--- config.mk ---
export PLATFORM = ihp-sg13g2
export DESIGN_NAME = serial_subtractor_flat
export DESIGN_NICKNAME = d
export VERILOG_FILES = /design/src/rtl/serial_subtractor_pkg.sv /design/src/rtl/serial_subtractor_if.sv /design/src/rtl/serial_subtractor_full_subtractor.sv /design/src/rtl/serial_subtractor.sv /design/src/flat_wrapper.sv
export SDC_FILE = /design/constraint.sdc
export NUM_CORES = 1
export LEC_CHECK = 0
export ABC_AREA = 1
export BUFFER_PORTS_ARGS = -buffer_cell sg13g2_buf_4
export CAP_MARGIN = 10
export CORE_UTILIZATION = 35
export DETAILED_ROUTE_END_ITERATION = 8
export GPL_TIMING_DRIVEN = 1
export SLEW_MARGIN = 20
export SYNTH_ARGS = -nofsm -noshare
export SYNTH_HDL_FRONTEND = slang
export SYNTH_HIERARCHICAL = 1
export SYNTH_SLANG_ARGS = --single-unit
--- constraint.sdc ---
create_clock -name clk -period 0.93 [get_ports clk]
set_input_delay 0.186 -clock clk [delete_from_list [all_inputs] [get_ports clk]]
set_output_delay 0.186 -clock clk [all_outputs]
set_load 0.02 [all_outputs]
--- src/rtl/serial_subtractor_pkg.sv ---
// Shared types for the bit-serial subtractor: FSM state encoding and
// counter sizing helper.
package serial_sub_pkg;

  typedef enum logic [1:0] {
    IDLE  = 2'd0,
    SHIFT = 2'd1,
    HOLD  = 2'd2
  } sub_state_e;

  // Bit counter width; a 1-bit operand still needs a 1-bit counter.
  function automatic int cnt_w(input int w);
    return (w > 1) ? $clog2(w) : 1;
  endfunction

endpackage

--- src/rtl/serial_subtractor_if.sv ---
// Operand/result handshake bundle for serial_subtractor.
// Master drives operands and accepts results; slave is the subtractor.
interface serial_subtractor_if #(parameter int WIDTH = 8);
  logic             in_valid;
  logic             in_ready;
  logic [WIDTH-1:0] a;
  logic [WIDTH-1:0] b;
  logic             out_valid;
  logic             out_ready;
  logic [WIDTH-1:0] diff;
  logic             bout;

  modport master (output in_valid, a, b, out_ready,
                  input  in_ready, out_valid, diff, bout);
  modport slave  (input  in_valid, a, b, out_ready,
                  output in_ready, out_valid, diff, bout);
endinterface

--- src/rtl/serial_subtractor_full_subtractor.sv ---
// One-bit full subtractor cell: d = a - b - bin, with borrow out.
module full_subtractor (
  input  logic a,
  input  logic b,
  input  logic bin,
  output logic d,
  output logic bout
);
  assign d    = a ^ b ^ bin;
  assign bout = (~a & b) | (~(a ^ b) & bin);
endmodule

--- src/rtl/serial_subtractor.sv ---
// Bit-serial WIDTH-bit subtractor: diff = a - b, LSB first, one bit per clock,
// with valid/ready on both operand and result sides.
module serial_subtractor
  import serial_sub_pkg::*;
#(
  parameter int WIDTH = 8
) (
  input  logic                clk,
  input  logic                rst_n,
  serial_subtractor_if.slave  bus
);
  localparam int            CW   = cnt_w(WIDTH);
  localparam logic [CW-1:0] LAST = CW'(WIDTH - 1);

  sub_state_e       state_q, state_d;
  logic [WIDTH-1:0] a_sr_q, b_sr_q, res_sr_q, diff_q;
  logic [WIDTH-1:0] res_sr_d;
  logic [CW-1:0]    cnt_q;
  logic             borrow_q, bout_q;
  logic             d_bit, b_bit, last;

  full_subtractor u_fs (
    .a    (a_sr_q[0]),
    .b    (b_sr_q[0]),
    .bin  (borrow_q),
    .d    (d_bit),
    .bout (b_bit)
  );

  // New bit enters at the MSB so the final shift leaves the result aligned.
  assign res_sr_d = (res_sr_q >> 1) | (WIDTH'(d_bit) << (WIDTH - 1));
  assign last     = (cnt_q == LAST);

  always_comb begin
    state_d = state_q;
    unique case (state_q)
      IDLE:    if (bus.in_valid)  state_d = SHIFT;
      SHIFT:   if (last)          state_d = HOLD;
      HOLD:    if (bus.out_ready) state_d = IDLE;
      default:                    state_d = IDLE;
    endcase
  end

  always_ff @(posedge clk or negedge rst_n) begin
    if (!rst_n) state_q <= IDLE;
    else        state_q <= state_d;
  end

  always_ff @(posedge clk or negedge rst_n) begin
    if (!rst_n) begin
      a_sr_q   <= '0;
      b_sr_q   <= '0;
      res_sr_q <= '0;
      cnt_q    <= '0;
      borrow_q <= 1'b0;
      diff_q   <= '0;
      bout_q   <= 1'b0;
    end else begin
      unique case (state_q)
        IDLE: if (bus.in_valid) begin
          a_sr_q   <= bus.a;
          b_sr_q   <= bus.b;
          res_sr_q <= '0;
          cnt_q    <= '0;
          borrow_q <= 1'b0;
        end
        SHIFT: begin
          a_sr_q   <= a_sr_q >> 1;
          b_sr_q   <= b_sr_q >> 1;
          res_sr_q <= res_sr_d;
          borrow_q <= b_bit;
          cnt_q    <= cnt_q + CW'(1);
          if (last) begin
            diff_q <= res_sr_d;
            bout_q <= b_bit;
          end
        end
        default: ;
      endcase
    end
  end

  assign bus.in_ready  = (state_q == IDLE);
  assign bus.out_valid = (state_q == HOLD);
  assign bus.diff      = diff_q;
  assign bus.bout      = bout_q;

endmodule

--- src/flat_wrapper.sv ---
// flat-port wrapper written by rule: the top's interface ports become plain ports
module serial_subtractor_flat import serial_sub_pkg::*;
#(
  parameter int WIDTH = 8
)
  (clk, rst_n, bus_in_valid, bus_a, bus_b, bus_out_ready, bus_in_ready, bus_out_valid, bus_diff, bus_bout);
  serial_subtractor_if #(.WIDTH(WIDTH)) bus_i ();
  input  logic clk;
  input  logic rst_n;
  input wire logic [$bits(bus_i.in_valid)-1:0] bus_in_valid;
  input wire logic [$bits(bus_i.a)-1:0] bus_a;
  input wire logic [$bits(bus_i.b)-1:0] bus_b;
  input wire logic [$bits(bus_i.out_ready)-1:0] bus_out_ready;
  output wire logic [$bits(bus_i.in_ready)-1:0] bus_in_ready;
  output wire logic [$bits(bus_i.out_valid)-1:0] bus_out_valid;
  output wire logic [$bits(bus_i.diff)-1:0] bus_diff;
  output wire logic [$bits(bus_i.bout)-1:0] bus_bout;
  assign bus_i.in_valid = bus_in_valid;
  assign bus_i.a = bus_a;
  assign bus_i.b = bus_b;
  assign bus_i.out_ready = bus_out_ready;
  assign bus_in_ready = bus_i.in_ready;
  assign bus_out_valid = bus_i.out_valid;
  assign bus_diff = bus_i.diff;
  assign bus_bout = bus_i.bout;
  serial_subtractor #(.WIDTH(WIDTH)) u_core (.clk(clk), .rst_n(rst_n), .bus(bus_i));
endmodule
======== Yosys cells after proc, flatten, opt, wreduce, memory -nomap -nowiden ========
Cells that the tools add are included.
word-level totals
  output and inout bits ................... 11
  flip-flop bits (word level) ............. 39
operators by class
  $add $sub $neg .......................... 1
  reduce and logical (&&, ||, !) cells .... 5
  multiplexer cells ....................... 14
  equal/unequal tests ..................... 6
  bitwise logic cells ..................... 8
operators by type and width
  operator               number
  $pmux W8 S2            3
  $mux W8                3
  $or A7 B8 Y8           1
  $mux W2                3
  $pmux W2 S3            1
  $pmux W3 S2            1
  $ne A2 B2 Y1 const B   2
  $reduce_and A2 Y1      2
  $add A3 B1 Y3 const B  1
  $eq A3 B3 Y1 const B   1
  $mux W3                1
  $reduce_and A3 Y1      1
  $and A1 B1 Y1          2
  $eq A2 B1 Y1 const B   1
  $eq A2 B2 Y1 const B   1
  $logic_not A2 Y1       1
  $ne A2 B1 Y1 const B   1
  $not A1 Y1             2
  $pmux W1 S2            1
  $reduce_bool A2 Y1     1
  $xor A1 B1 Y1          2
  $mux W1                1
  $or A1 B1 Y1           1

======== Longest topological paths before layout ========
Gate-level depths: netlist of the first run.
  word-level depth ........................ 5
  depth in mapped cells ................... 7

======== Hierarchy ========
Netlist of the first run, hierarchy kept.
modules (own cells, without submodules)
  module             cells each  sequential area each (µm²)  area each (µm²)  times used
  serial_subtractor  215         1861.6                      3351.2           1
  full_subtractor    11          0.0                         88.9             1

======== Least setup slack after synthesis of the first run ========
No wires, ideal clock.
  kind .................................... register to register
  start ................................... register u_core.state_q[0]
  end ..................................... register u_core.state_q[1]
  stages on the path, launching flop included .. 6
  required time ........................... 0.810 ns
  library setup time ...................... 0.120 ns
  data arrival time ....................... 0.689 ns
  path slack .............................. 0.121 ns
  clock period less this slack ............ 0.809 ns
  cells stage by stage .................... dfrbpq_1 -> buf_16 -> buf_2 -> nor2_1 -> nand2b_1 -> nand2_1
between the ends
  longest elaborated chain between the ends .. 3
  elaborated cells on any way between the ends .. 8
  those cells by class .................... eq/ne: 5; mux: 1; reduce/logical: 2
RTL lines
  element                             RTL line                 RTL
  from (decl)                         serial_subtractor.sv:15  sub_state_e state_q, state_d;
  from (signal assigned)              serial_subtractor.sv:46  else state_q <= state_d;
  $eq A2 B2 Y1 *                      n/a
  via bus_out_valid                   flat_wrapper.sv:15       output wire logic [$bits(bus_i.out_valid)-1:0] bus_out_valid;
  $ne A2 B2 Y1 (no source line)       n/a
  $reduce_and A3 Y1 (no source line)  n/a
Mark *: on every way through the listed nets, which the timed path passes. The rest lies on a longest branch.
A chain may end at the register's enable or synchronous reset.

======== Final worst setup path of the first run ========
  start ................................... register u_core.state_q[1]
  end ..................................... output bus_out_valid
between the ends
  longest elaborated chain between the ends .. 1
RTL lines
  element       RTL line                 RTL
  $eq A2 B2 Y1  serial_subtractor.sv:84  assign bus.out_valid = (state_q == HOLD);
  to (decl)     flat_wrapper.sv:15
No other way between the ends.

==> results of run 1 <==
## registers in the layout (all words and copies together) (netlist names)
| register | cells |
|---|---|
| u_core/state_q | 2 |
| u_core/b_sr_q | 8 |
| u_core/cnt_q | 3 |
| u_core/res_sr_q | 7 |
| u_core/bus.bout | 1 |
| u_core/a_sr_q | 8 |
| u_core/borrow_q | 1 |
| u_core/bus.diff | 8 |
## path summary, 6_finish.rpt
check / to / slack, ps / cells after the start
hold / removal: u_core/b_sr_q[7]$_DFFE_PN0P_ / 130 / 3
min in group asynchronous: u_core/res_sr_q[1]$_DFFE_PN0P_ / 170 / 1
max in group asynchronous: u_core/b_sr_q[0]$_DFFE_PN0P_ / 490 / 2
setup / recovery: bus_out_valid / 70 / 3
setup reg to reg: u_core/b_sr_q[6]$_DFFE_PN0P_ / 80 / 5
hold reg to reg: u_core/bus.diff[7]$_DFFE_PN0P_ / 290 / 2
## placed cells by master, fill, tap and decap left out
master	n
inv_2	3
inv_1	14
dfrbpq_2	2
buf_4	42
a21oi_1	1
buf_1	14
nor2_1	2
dfrbpq_1	36
nand3_1	26
buf_2	9
nand2b_1	2
buf_8	1
nand2_1	109
o21ai_1	13
nor2_2	4
inv_8	1
nand2_2	4
## cells by family after synthesis
group / count (synthesis) / synth area share
flip-flops: 38 / 0.541
AND/OR/NAND/NOR: 147 / 0.331
AO/OA/AOI/OAI: 14 / 0.0369
buffers and inverters: 27 / 0.0907
## timing repair
action                                  4_1_cts  5_1_grt
pin swaps                                     0        1
gates resized for setup                       2        3
setup buffers                                 0        2
endpoints found under the setup margin        2       21
endpoints found under the hold margin         0        0
## per-layer routing
metal   up-vias  GRT usage  wire (um)
Metal1      846          -          -
Metal2      624      0.118       3190
Metal3        6     0.0789       2600
Metal4        0          0         26
Metal5        -          0          0
## power by group through the flow
stage               clock network [W]  logic [W]  registers, W
finish                       0.000729    0.00187       0.00344
global route                 0.000818    0.00213       0.00349
CTS                          0.000745    0.00188       0.00344
detailed placement                  0    0.00187       0.00345
global placement                    0    0.00184       0.00344
floorplan                           0    0.00136       0.00345
## metrics by stage
step,util,setup slack (ps),instances
floorplan,-,121,226
global placement,0.418,76.9,270
detailed placement,0.418,64.5,270
CTS,0.434,10.5,281
global route,0.436,-8.43,283
finish,0.436,67.2,283
## cell type report
cell class                 instances  area share
inverter                          16      0.0258
multi-input combinational        161       0.313
timing repair buffer              57       0.168
clock buffer                       9      0.0321
clock inverter                     2     0.00267
sequential                        38       0.458
## critical path: cells and delay by family (launching register included)
kind	cells	cell delay [ps]
DFF	1	210
buffers and inverters	2	170
and+or+nand+nor	1	70
==> summary.md, run 1 <==
| Metric | Value |
|---|---|
| Result of the run | `finished, final reports clean` |
| Crit path required time | `740 ps` |
| Endpoints failing setup | `0` |
| Switch Pwr | `0.00171 W` |
| GRT overflow | `0` |
| Clock network power share | `0.121` |
| Initial antenna violation count | `0` |
| RePlAce Congestion | `0.478` |
| Synth Instances | `226` |
| Pwr dens | `1480 mW/mm^2` |
| Via count | `approximately 1,500` |
| Syn_nets | `about 250` |
| Tapcell count | `0` |
| Worst vdd ir | `12,200 uV` |
| Fin nets | `303` |
| Mean Syn Cell Area | `15.2 um^2` |
| 1st-pass router iterations | `4` |
| Total CTS buffers | `9` |
| Area of the mapped netlist | `0.00344 mm^2` |
| Routed Antenna Nets | `0` |
| Crit-path slowest cell | `dfrbpq_2` |
| Layout fillers | `~600` |
| Leading area contributor after synthesis | `dfrbpq_1` |
| R2r startpoint | `u_core/state_q[0]$_DFFE_PN0P_` |
| Pins Over Slew Limit | `0` |
| Start point of the critical path | `u_core/state_q[1]$_DFFE_PN0P_` |
| Post-CTS Hold Fix Bufs | `0` |
| Main synth FF type | `dfrbpq_1` |
| Initial DRC count | `48` |
| All-Layer GR Usage | `0.0481` |
| Worst Path Class, Setup | `flop to primary output` |
| Worst relative slew slack | `0.920` |
| Vias in the first global route | `1,563` |
| Crit path time final | `approximately 860 ps` |
| Worst-margin pin slew | `roughly 200 ps` |
| Synth top area share | `0.541` |
| DRC viols | `0` |
| Startpoint types | `flop` |
| Longest Clk Path Bufs | `2` |
| Final HPWL DP | `4480 um` |
| Worst Setup End Kind | `primary output` |
| Share of layout cells above drive strength 1 | `0.233` |
| Hold Crit Class | `primary input to flop` |
| Switching part of the total | `0.283` |
| Die area | `0.0180 mm^2` |
| CTS sink count | `38` |
| Average routed wire per standard cell | `between 20 and 25 um` |
| Min Hold Slack | `between 100 and 150 ps` |
| IO buf count | `30` |
| Crit-path max cell delay | `210 ps` |
| Largest net degree at the start of global routing | `9` |
| Clock latency on the worst-skew pair | `230 ps` |
| Ratio of final minimum period to clock period | `0.928` |
| MaxCap Viol Count | `0` |
| Final TNS setup | `0 ps` |
| Dominant cells by area after synthesis | `dfrbpq_1, nand2_1, nand3_1` |
| FMAX | `1160 MHz` |
| Core ar. | `0.00934 mm^2` |
| Multi-input gate area | `roughly 0.0013 mm^2` |
| Seq/Total Area, Yosys | `0.541` |
| RSZ-0062 raised after global routing | `true` |
| # rows | `25` |
| Worst-case clock skew | `4.33 ps` |
| Min-delay src | `bus_b[7]` |
| Area Overhead vs Synth | `18.4%` |
| Yosys reg bits | `38` |
| Pins over their fanout limit | `0` |
| Sequential power share | `0.569` |
| First-pass GRT wire length | `approximately 9500 um` |
| Top-Level Pins | `31` |
| Die H | `134 um` |
| CTS HTree Levels | `3` |
| CTS clock-pin slew for the worst setup and hold paths | `approximately 40 ps` |
| Crit-path cells | `inv_2, nor2_2, buf_4` |
| Finished Cell Area | `just over 0.004 mm^2` |
| Placed inst area | `0.00390 mm^2` |
| Seq. cell area | `0.00187 mm^2` |
| Pint | `0.00433 W` |
| CTS root buf | `buf_4` |
| Commonest cells post-synth | `nand2_1, dfrbpq_1, nand3_1` |
| Cell with the most instances after synthesis | `nand2_1` |
| CTS tree | `done` |
| Synth cell types | `16` |
| Initial Util | `0.368` |
| Die W | `134 um` |
| Critical path arrival | `680 ps` |
| Vias per cell | `5.22` |
| Final hold vios | `0` |
| Antenna fix cells | `0` |
| Syn. warnings | `5` |
| Pleak | `345 nW` |
| Final WL | `5820 um` |
| Final Power | `0.00604 W` |
| Maximum fanout along the worst path | `5` |
| Comb pwr share | `0.310` |
Power figures use the tool's default switching activity.
==> run 2: changes to the inputs <==
--- a/config.mk
+++ b/config.mk
@@ -8,9 +8,12 @@
 export ABC_AREA = 1
 export BUFFER_PORTS_ARGS = -buffer_cell sg13g2_buf_4
 export CAP_MARGIN = 10
+export CELL_PAD_IN_SITES_DETAIL_PLACEMENT = 0
+export CELL_PAD_IN_SITES_GLOBAL_PLACEMENT = 1
 export CORE_UTILIZATION = 35
 export DETAILED_ROUTE_END_ITERATION = 8
 export GPL_TIMING_DRIVEN = 1
+export PLACE_DENSITY_LB_ADDON = 0.1
 export SLEW_MARGIN = 20
 export SYNTH_ARGS = -nofsm -noshare
 export SYNTH_HDL_FRONTEND = slang
==> summary.md, run 2 (same netlist as run 1, synthesis figures left out) <==
| Metric | Value |
|---|---|
| Ratio of final minimum period to clock period | `0.940 (was 0.928)` |
| Hold Crit Class | `primary input to flop (unchanged)` |
| Worst relative slew slack | `0.936 (was 0.920)` |
| CTS HTree Levels | `3 (unchanged)` |
| Crit path time final | `874 ps (was 863 ps)` |
| Critical path arrival | `690 ps (was 680 ps)` |
| Core ar. | `0.00934 mm^2 (unchanged)` |
| Crit-path cells | `buf_1, nor2_2, buf_8 (was inv_2, nor2_2, buf_4)` |
| Finished Cell Area | `0.00414 mm^2 (was 0.00407 mm^2)` |
| Fin nets | `310 (was 303)` |
| Total CTS buffers | `9 (unchanged)` |
| Antenna fix cells | `0 (unchanged)` |
| MaxCap Viol Count | `0 (unchanged)` |
| Vias in the first global route | `1,674 (was 1,563)` |
| Initial DRC count | `58 (was 48)` |
| All-Layer GR Usage | `0.0510 (was 0.0481)` |
| Final HPWL DP | `4640 um (was 4480 um)` |
| Die area | `0.0180 mm^2 (unchanged)` |
| Top-Level Pins | `31 (unchanged)` |
| FMAX | `1140 MHz (was 1160 MHz)` |
| Result of the run | `finished, final reports clean (unchanged)` |
| DRC viols | `0 (unchanged)` |
| Grt Metal3 use | `0.0884 (was 0.0789)` |
| Grt Metal2 use | `0.119 (was 0.118)` |
| Seq. cell area | `0.00187 mm^2 (unchanged)` |
| Crit-path slowest cell | `dfrbpq_2 (unchanged)` |
| Post-CTS Hold Fix Bufs | `0 (unchanged)` |
| Layout fillers | `614 (was 606)` |
| CTS sink count | `38 (unchanged)` |
| Pins Over Slew Limit | `0 (unchanged)` |
| First-pass GRT wire length | `10,100 um (was 9470 um)` |
| Largest net degree at the start of global routing | `9 (unchanged)` |
| Multi-input gate area | `0.00128 mm^2 (was 0.00127 mm^2)` |
| Endpoints failing setup | `0 (unchanged)` |
| Final hold vios | `0 (unchanged)` |
| CTS root buf | `buf_4 (unchanged)` |
| Most common cell after layout, fill and taps aside | `nand2_1 (unchanged)` |
| Die H | `134 um (unchanged)` |
| Routed Antenna Nets | `0 (unchanged)` |
| Placed inst area | `0.00390 mm^2 (about the same)` |
| Clock latency on the worst-skew pair | `230 ps (about the same)` |
| CTS tree | `done (unchanged)` |
| Cell family with most CP delay | `flip-flops (unchanged)` |
| Die W | `134 um (unchanged)` |
| Worst Path Class, Setup | `flop to primary output (unchanged)` |
| Initial antenna violation count | `0 (unchanged)` |
| Final WL | `6100 um (was 5820 um)` |
| Vias per cell | `5.39 (was 5.22)` |
| Worst Setup End Kind | `primary output (unchanged)` |
| Worst vdd ir | `26,500 uV (was 12,200 uV)` |
| Crit path buf inv count | `2 (unchanged)` |
| Pleak | `341 nW (was 345 nW)` |
| Longest Clk Path Bufs | `2 (unchanged)` |
| Pwr dens | `1470 mW/mm^2 (was 1480 mW/mm^2)` |
| Metal4 global-route usage | `0 (unchanged)` |
| Area Overhead vs Synth | `20.2% (was 18.4%)` |
| Initial Util | `0.368 (unchanged)` |
| DP Worst Slack | `35.9 ps (was 64.5 ps)` |
| Startpoint types | `flop (unchanged)` |
| CTS clock-pin slew for the worst setup and hold paths | `40 ps (about the same)` |
| Min Hold Slack | `131 ps (was 129 ps)` |
| Crit-path max cell delay | `200 ps (was 210 ps)` |
| Crit path required time | `740 ps (about the same)` |
| # rows | `25 (unchanged)` |
| RSZ-0062 raised after global routing | `false (was true)` |
| Worst-margin pin slew | `160 ps (was 200 ps)` |
| Average routed wire per standard cell | `21.0 um (was 20.6 um)` |
| IO buf count | `30 (unchanged)` |
| Maximum fanout along the worst path | `3 (was 5)` |
| 1st-pass router iterations | `4 (unchanged)` |
| RePlAce Congestion | `0.489 (was 0.478)` |
| Share of layout cells above drive strength 1 | `0.224 (was 0.233)` |
| Most frequent cells in the layout | `nand2_1, buf_4, dfrbpq_1 (unchanged)` |
| Worst-case clock skew | `6.14 ps (was 4.33 ps)` |
| Via count | `1,563 (was 1,476)` |
| Tapcell count | `0 (unchanged)` |
| PnR worst setup slack | `55.5 ps (was 67.2 ps)` |
| Pins over their fanout limit | `0 (unchanged)` |
| GRT overflow | `0 (unchanged)` |
| Most Crowded Layer GR | `Metal2 (unchanged)` |
run 2: changes by cell type in the layout (fill, tap and decap cells not counted):
| cell | previous run | this run |
|---|---|---|
| buf_1 | 14 | 23 |
| buf_2 | 9 | 7 |
| buf_4 | 42 | 41 |
| buf_8 | 1 | 2 |
| inv_2 | 3 | 2 |
| inv_4 | 0 | 1 |
| nand2_1 | 109 | 108 |
| nand2_2 | 4 | 5 |
run 2: worst paths after layout:
path	startpoint	end	slack (ps)	cells after the start
worst max-delay path	u_core/state_q[1]$_DFFE_PN0P_	bus_in_ready	60	3
worst min-delay path	bus_b[7]	u_core/b_sr_q[7]$_DFFE_PN0P_	130	3
worst max register to register	u_core/state_q[0]$_DFFE_PN0P_	u_core/a_sr_q[7]$_DFFE_PN0P_	80	5
worst min register to register	u_core/bus.diff[7]$_DFFE_PN0P_	u_core/bus.diff[7]$_DFFE_PN0P_	290	2
max in group asynchronous	rst_n	u_core/cnt_q[2]$_DFFE_PN0P_	570	2
min in group asynchronous	rst_n	u_core/res_sr_q[2]$_DFFE_PN0P_	170	1
run 2: per-layer routing:
layer   share of wire  vias up  routed length (um)
Metal1              -      867                   -
Metal2           0.54      688                3270
Metal3           0.46        8                2810
Metal4         0.0034        0                  21
Metal5              0        -                   0
run 2: what timing repair did:
action,4_1_cts,5_1_grt
endpoints found under the setup margin,2,31
pin swaps,0,5
setup buffers,0,7
resized for setup,2,8
run 2: through the flow:
step / power [W] / std cells / util / setup TNS (ps)
2_1_floorplan: 0.00481 / 226 / - / 0
3_3_place_gp: 0.00533 / 272 / 0.417 / 0
3_5_place_dp: 0.00533 / 272 / 0.417 / 0
4_1_cts: 0.00608 / 283 / 0.433 / -15.6
5_1_grt: 0.00652 / 290 / 0.443 / 0
6_report: 0.00609 / 290 / 0.443 / 0
run 2: area by class of cell:
cell class                 count  area share
clock buffer                   9      0.0316
clock inverter                 2     0.00263
inverter                      16      0.0263
multi-input combinational    161       0.309
sequential                    38       0.451
timing repair buffer          64       0.179
run 2: worst min-delay path, stage by stage:
cell and delay [ps]:
buf_4 60, inv_1 30, o21ai_1 50
run 2: power breakdown:
| group | switching, W | internal [W] |
|---|---|---|
| clock | 0.000377 | 0.000361 |
| sequential | 0.000263 | 0.00317 |
| combinational | 0.00109 | 0.000835 |
| total | 0.00173 | 0.00436 |
==> run 3: changes to the inputs <==
--- a/config.mk
+++ b/config.mk
@@ -13,9 +13,9 @@
 export CORE_UTILIZATION = 35
 export DETAILED_ROUTE_END_ITERATION = 8
 export GPL_TIMING_DRIVEN = 1
+export HOLD_SLACK_MARGIN = 0.03
 export PLACE_DENSITY_LB_ADDON = 0.1
 export SLEW_MARGIN = 20
 export SYNTH_ARGS = -nofsm -noshare
 export SYNTH_HDL_FRONTEND = slang
-export SYNTH_HIERARCHICAL = 1
 export SYNTH_SLANG_ARGS = --single-unit
==> summary.md, run 3 <==
| Metric | Value |
|---|---|
| Tapcell count | `0 (unchanged)` |
| # rows | `24 (was 25)` |
| Final WL | `5320 um (was 6100 um)` |
| Routed Antenna Nets | `0 (unchanged)` |
| Endpoints failing setup | `0 (unchanged)` |
| Total CTS buffers | `9 (unchanged)` |
| Result of the run | `finished, final reports clean (unchanged)` |
| Pwr dens | `1570 mW/mm^2 (was 1470 mW/mm^2)` |
| Startpoint types | `flop (unchanged)` |
| Vias per cell | `5.45 (was 5.39)` |
| Worst vdd ir | `15,300 uV (was 26,500 uV)` |
| FMAX | `1170 MHz (was 1140 MHz)` |
| Most frequent cells in the layout | `buf_4, nand2_1, dfrbpq_1 (was nand2_1, buf_4, dfrbpq_1)` |
| Die W | `129 um (was 134 um)` |
| Main synth FF type | `dfrbpq_1 (unchanged)` |
| Syn_nets | `210 (was 246)` |
| CTS clock-pin slew for the worst setup and hold paths | `40 ps (about the same)` |
| All-Layer GR Usage | `0.0494 (was 0.0510)` |
| Post-CTS Hold Fix Bufs | `0 (unchanged)` |
| First-pass GRT wire length | `8780 um (was 10,100 um)` |
| Top-Level Pins | `31 (unchanged)` |
| Area Overhead vs Synth | `25.8% (was 20.2%)` |
| Average routed wire per standard cell | `21.4 um (was 21.0 um)` |
| Mean Syn Cell Area | `16.2 um^2 (was 15.2 um^2)` |
| Synth top area share | `0.604 (was 0.541)` |
| Finished Cell Area | `0.00388 mm^2 (was 0.00414 mm^2)` |
| Crit path required time | `740 ps (about the same)` |
| RePlAce Congestion | `0.476 (was 0.489)` |
| Worst-case clock skew | `3.01 ps (was 6.14 ps)` |
| Non-Filler Instances | `249 (was 290)` |
| Crit path time final | `853 ps (was 874 ps)` |
| Final TNS setup | `0 ps (unchanged)` |
| Crit-path cells | `nor2_1, buf_4 (was buf_1, nor2_2, buf_8)` |
| Crit-path slowest cell | `dfrbpq_2 (unchanged)` |
| Vias in the first global route | `1,484 (was 1,674)` |
| Yosys reg bits | `38 (unchanged)` |
| Fin nets | `269 (was 310)` |
| Initial antenna violation count | `0 (unchanged)` |
| Worst Setup End Kind | `primary output (unchanged)` |
| Pins Over Slew Limit | `0 (unchanged)` |
| CTS HTree Levels | `3 (unchanged)` |
| CTS tree | `done (unchanged)` |
| Placed inst area | `0.00369 mm^2 (was 0.00390 mm^2)` |
| Crit-path max cell delay | `220 ps (was 200 ps)` |
| Dominant cells by area after synthesis | `dfrbpq_1, o21ai_1, nand2_1 (was dfrbpq_1, nand2_1, nand3_1)` |
| Share of layout cells above drive strength 1 | `0.249 (was 0.224)` |
| CTS sink count | `38 (unchanged)` |
| Hold Crit Class | `primary input to flop (unchanged)` |
| Seq/Total Area, Yosys | `0.604 (was 0.541)` |
| Die area | `0.0166 mm^2 (was 0.0180 mm^2)` |
| IO buf count | `30 (unchanged)` |
| Leading area contributor after synthesis | `dfrbpq_1 (unchanged)` |
| Commonest cells post-synth | `dfrbpq_1, nand2_1, o21ai_1 (was nand2_1, dfrbpq_1, nand3_1)` |
| RSZ-0062 raised after global routing | `false (unchanged)` |
| Largest net degree at the start of global routing | `9 (unchanged)` |
| Die H | `129 um (was 134 um)` |
| Ratio of final minimum period to clock period | `0.918 (was 0.940)` |
| Worst relative slew slack | `0.912 (was 0.936)` |
| CTS root buf | `buf_4 (unchanged)` |
| Clock latency on the worst-skew pair | `220 ps (was 230 ps)` |
| MaxCap Viol Count | `0 (unchanged)` |
| Most common cell after layout, fill and taps aside | `buf_4 (was nand2_1)` |
| Final hold vios | `0 (unchanged)` |
| Pleak | `311 nW (was 341 nW)` |
| Cell with the most instances after synthesis | `dfrbpq_1 (was nand2_1)` |
| Maximum fanout along the worst path | `5 (was 3)` |
| Via count | `1,356 (was 1,563)` |
| GRT overflow | `0 (unchanged)` |
| Core ar. | `0.00849 mm^2 (was 0.00934 mm^2)` |
| Critical path arrival | `670 ps (was 690 ps)` |
| DRC viols | `0 (unchanged)` |
| Placed cell count | `234 (was 272)` |
| Worst Path Class, Setup | `flop to primary output (unchanged)` |
| Initial DRC count | `66 (was 58)` |
| Area of the mapped netlist | `0.00308 mm^2 (was 0.00344 mm^2)` |
| Worst-margin pin slew | `221 ps (was 160 ps)` |
| Antenna fix cells | `0 (unchanged)` |
| Initial Util | `0.363 (was 0.368)` |
| Final HPWL DP | `4080 um (was 4640 um)` |
| 1st-pass router iterations | `4 (unchanged)` |
| Longest Clk Path Bufs | `2 (unchanged)` |
| Pins over their fanout limit | `0 (unchanged)` |
| Syn. warnings | `1 (was 5)` |
| Synth Instances | `190 (was 226)` |
| Synth cell types | `16 (unchanged)` |
run 3: cell types whose count changed in the layout (fill, tap and decap cells not counted), sizes merged, moves of 14 or more:
cell    change
a21oi      +17
nand2b     +14
o21ai      +17
nand3      -24
nor2       +14
nand2      -74
run 3: cell type report:
| class | count | area (um^2) |
|---|---|---|
| clock inverter | 2 | 10.9 |
| multi-input combinational | 125 | 1050 |
| clock buffer | 9 | 131 |
| fill | 513 | 4610 |
| timing repair buffer | 55 | 709 |
| inverter | 20 | 118 |
| sequential | 38 | 1870 |
run 3: path summary, 6_finish.rpt:
kind,start,endpoint,slack (ps),depth (start not counted)
max in group asynchronous,rst_n,u_core.bus.diff[1]$_DFFE_PN0P_,490,2
worst max register to register,u_core.state_q[1]$_DFFE_PN0P_,u_core.res_sr_q[6]$_DFFE_PN0P_,90,6
worst max-delay path,u_core.state_q[0]$_DFFE_PN0P_,bus_in_ready,80,2
worst min-delay path,bus_b[7],u_core.b_sr_q[7]$_DFFE_PN0P_,130,3
worst min register to register,u_core.b_sr_q[7]$_DFFE_PN0P_,u_core.b_sr_q[7]$_DFFE_PN0P_,290,2
min in group asynchronous,rst_n,u_core.a_sr_q[7]$_DFFE_PN0P_,310,2
run 3: repair_timing:
item | 4_1_cts | 5_1_grt
setup buffers | 0 | 4
gates resized for setup | 0 | 5
setup endpoints to repair | 0 | 19
run 3: kinds of logic (layout without fill, tap and decap cells):
| group | Yosys count | count (layout) | share of synthesized area |
|---|---|---|---|
| AND/OR/NAND/NOR | 77 | 77 | 0.195 |
| AO/OA/AOI/OAI | 48 | 48 | 0.143 |
| flip-flops | 38 | 38 | 0.604 |
| buffers and inverters | 27 | 86 | 0.0582 |
run 3: critical path, delay by kind of cell, from the launching register on:
kind / cells / cell delay, ps
buf+inv: 1 / 130
simple gates: 1 / 100
flops: 1 / 220
run 3: report_power, final:
group	internal [W]	total, W	switching (W)
clock network	0.000361	0.000726	0.000365
logic	0.000878	0.00191	0.00103
registers	0.00320	0.00346	0.000257
run 3: per-stage QoR:
stage | util | hold slack [ps] | setup slack [ps] | total power [W]
after floorplan | - | 267 | 148 | 0.00452
after global placement | 0.434 | 273 | 70.7 | 0.00530
after detailed placement | 0.434 | 282 | 55.5 | 0.00535
after CTS | 0.451 | 121 | 0.383 | 0.00610
after global routing | 0.457 | 118 | 0.183 | 0.00650
final | 0.457 | 130 | 76.7 | 0.00610
run 3: per-layer routing:
layer | global-route usage | vias up | wire length, um
Metal5 | 0 | - | 0
Metal4 | 0 | 0 | 53
Metal3 | 0.0790 | 6 | 2370
Metal2 | 0.124 | 595 | 2900
Metal1 | - | 755 | -
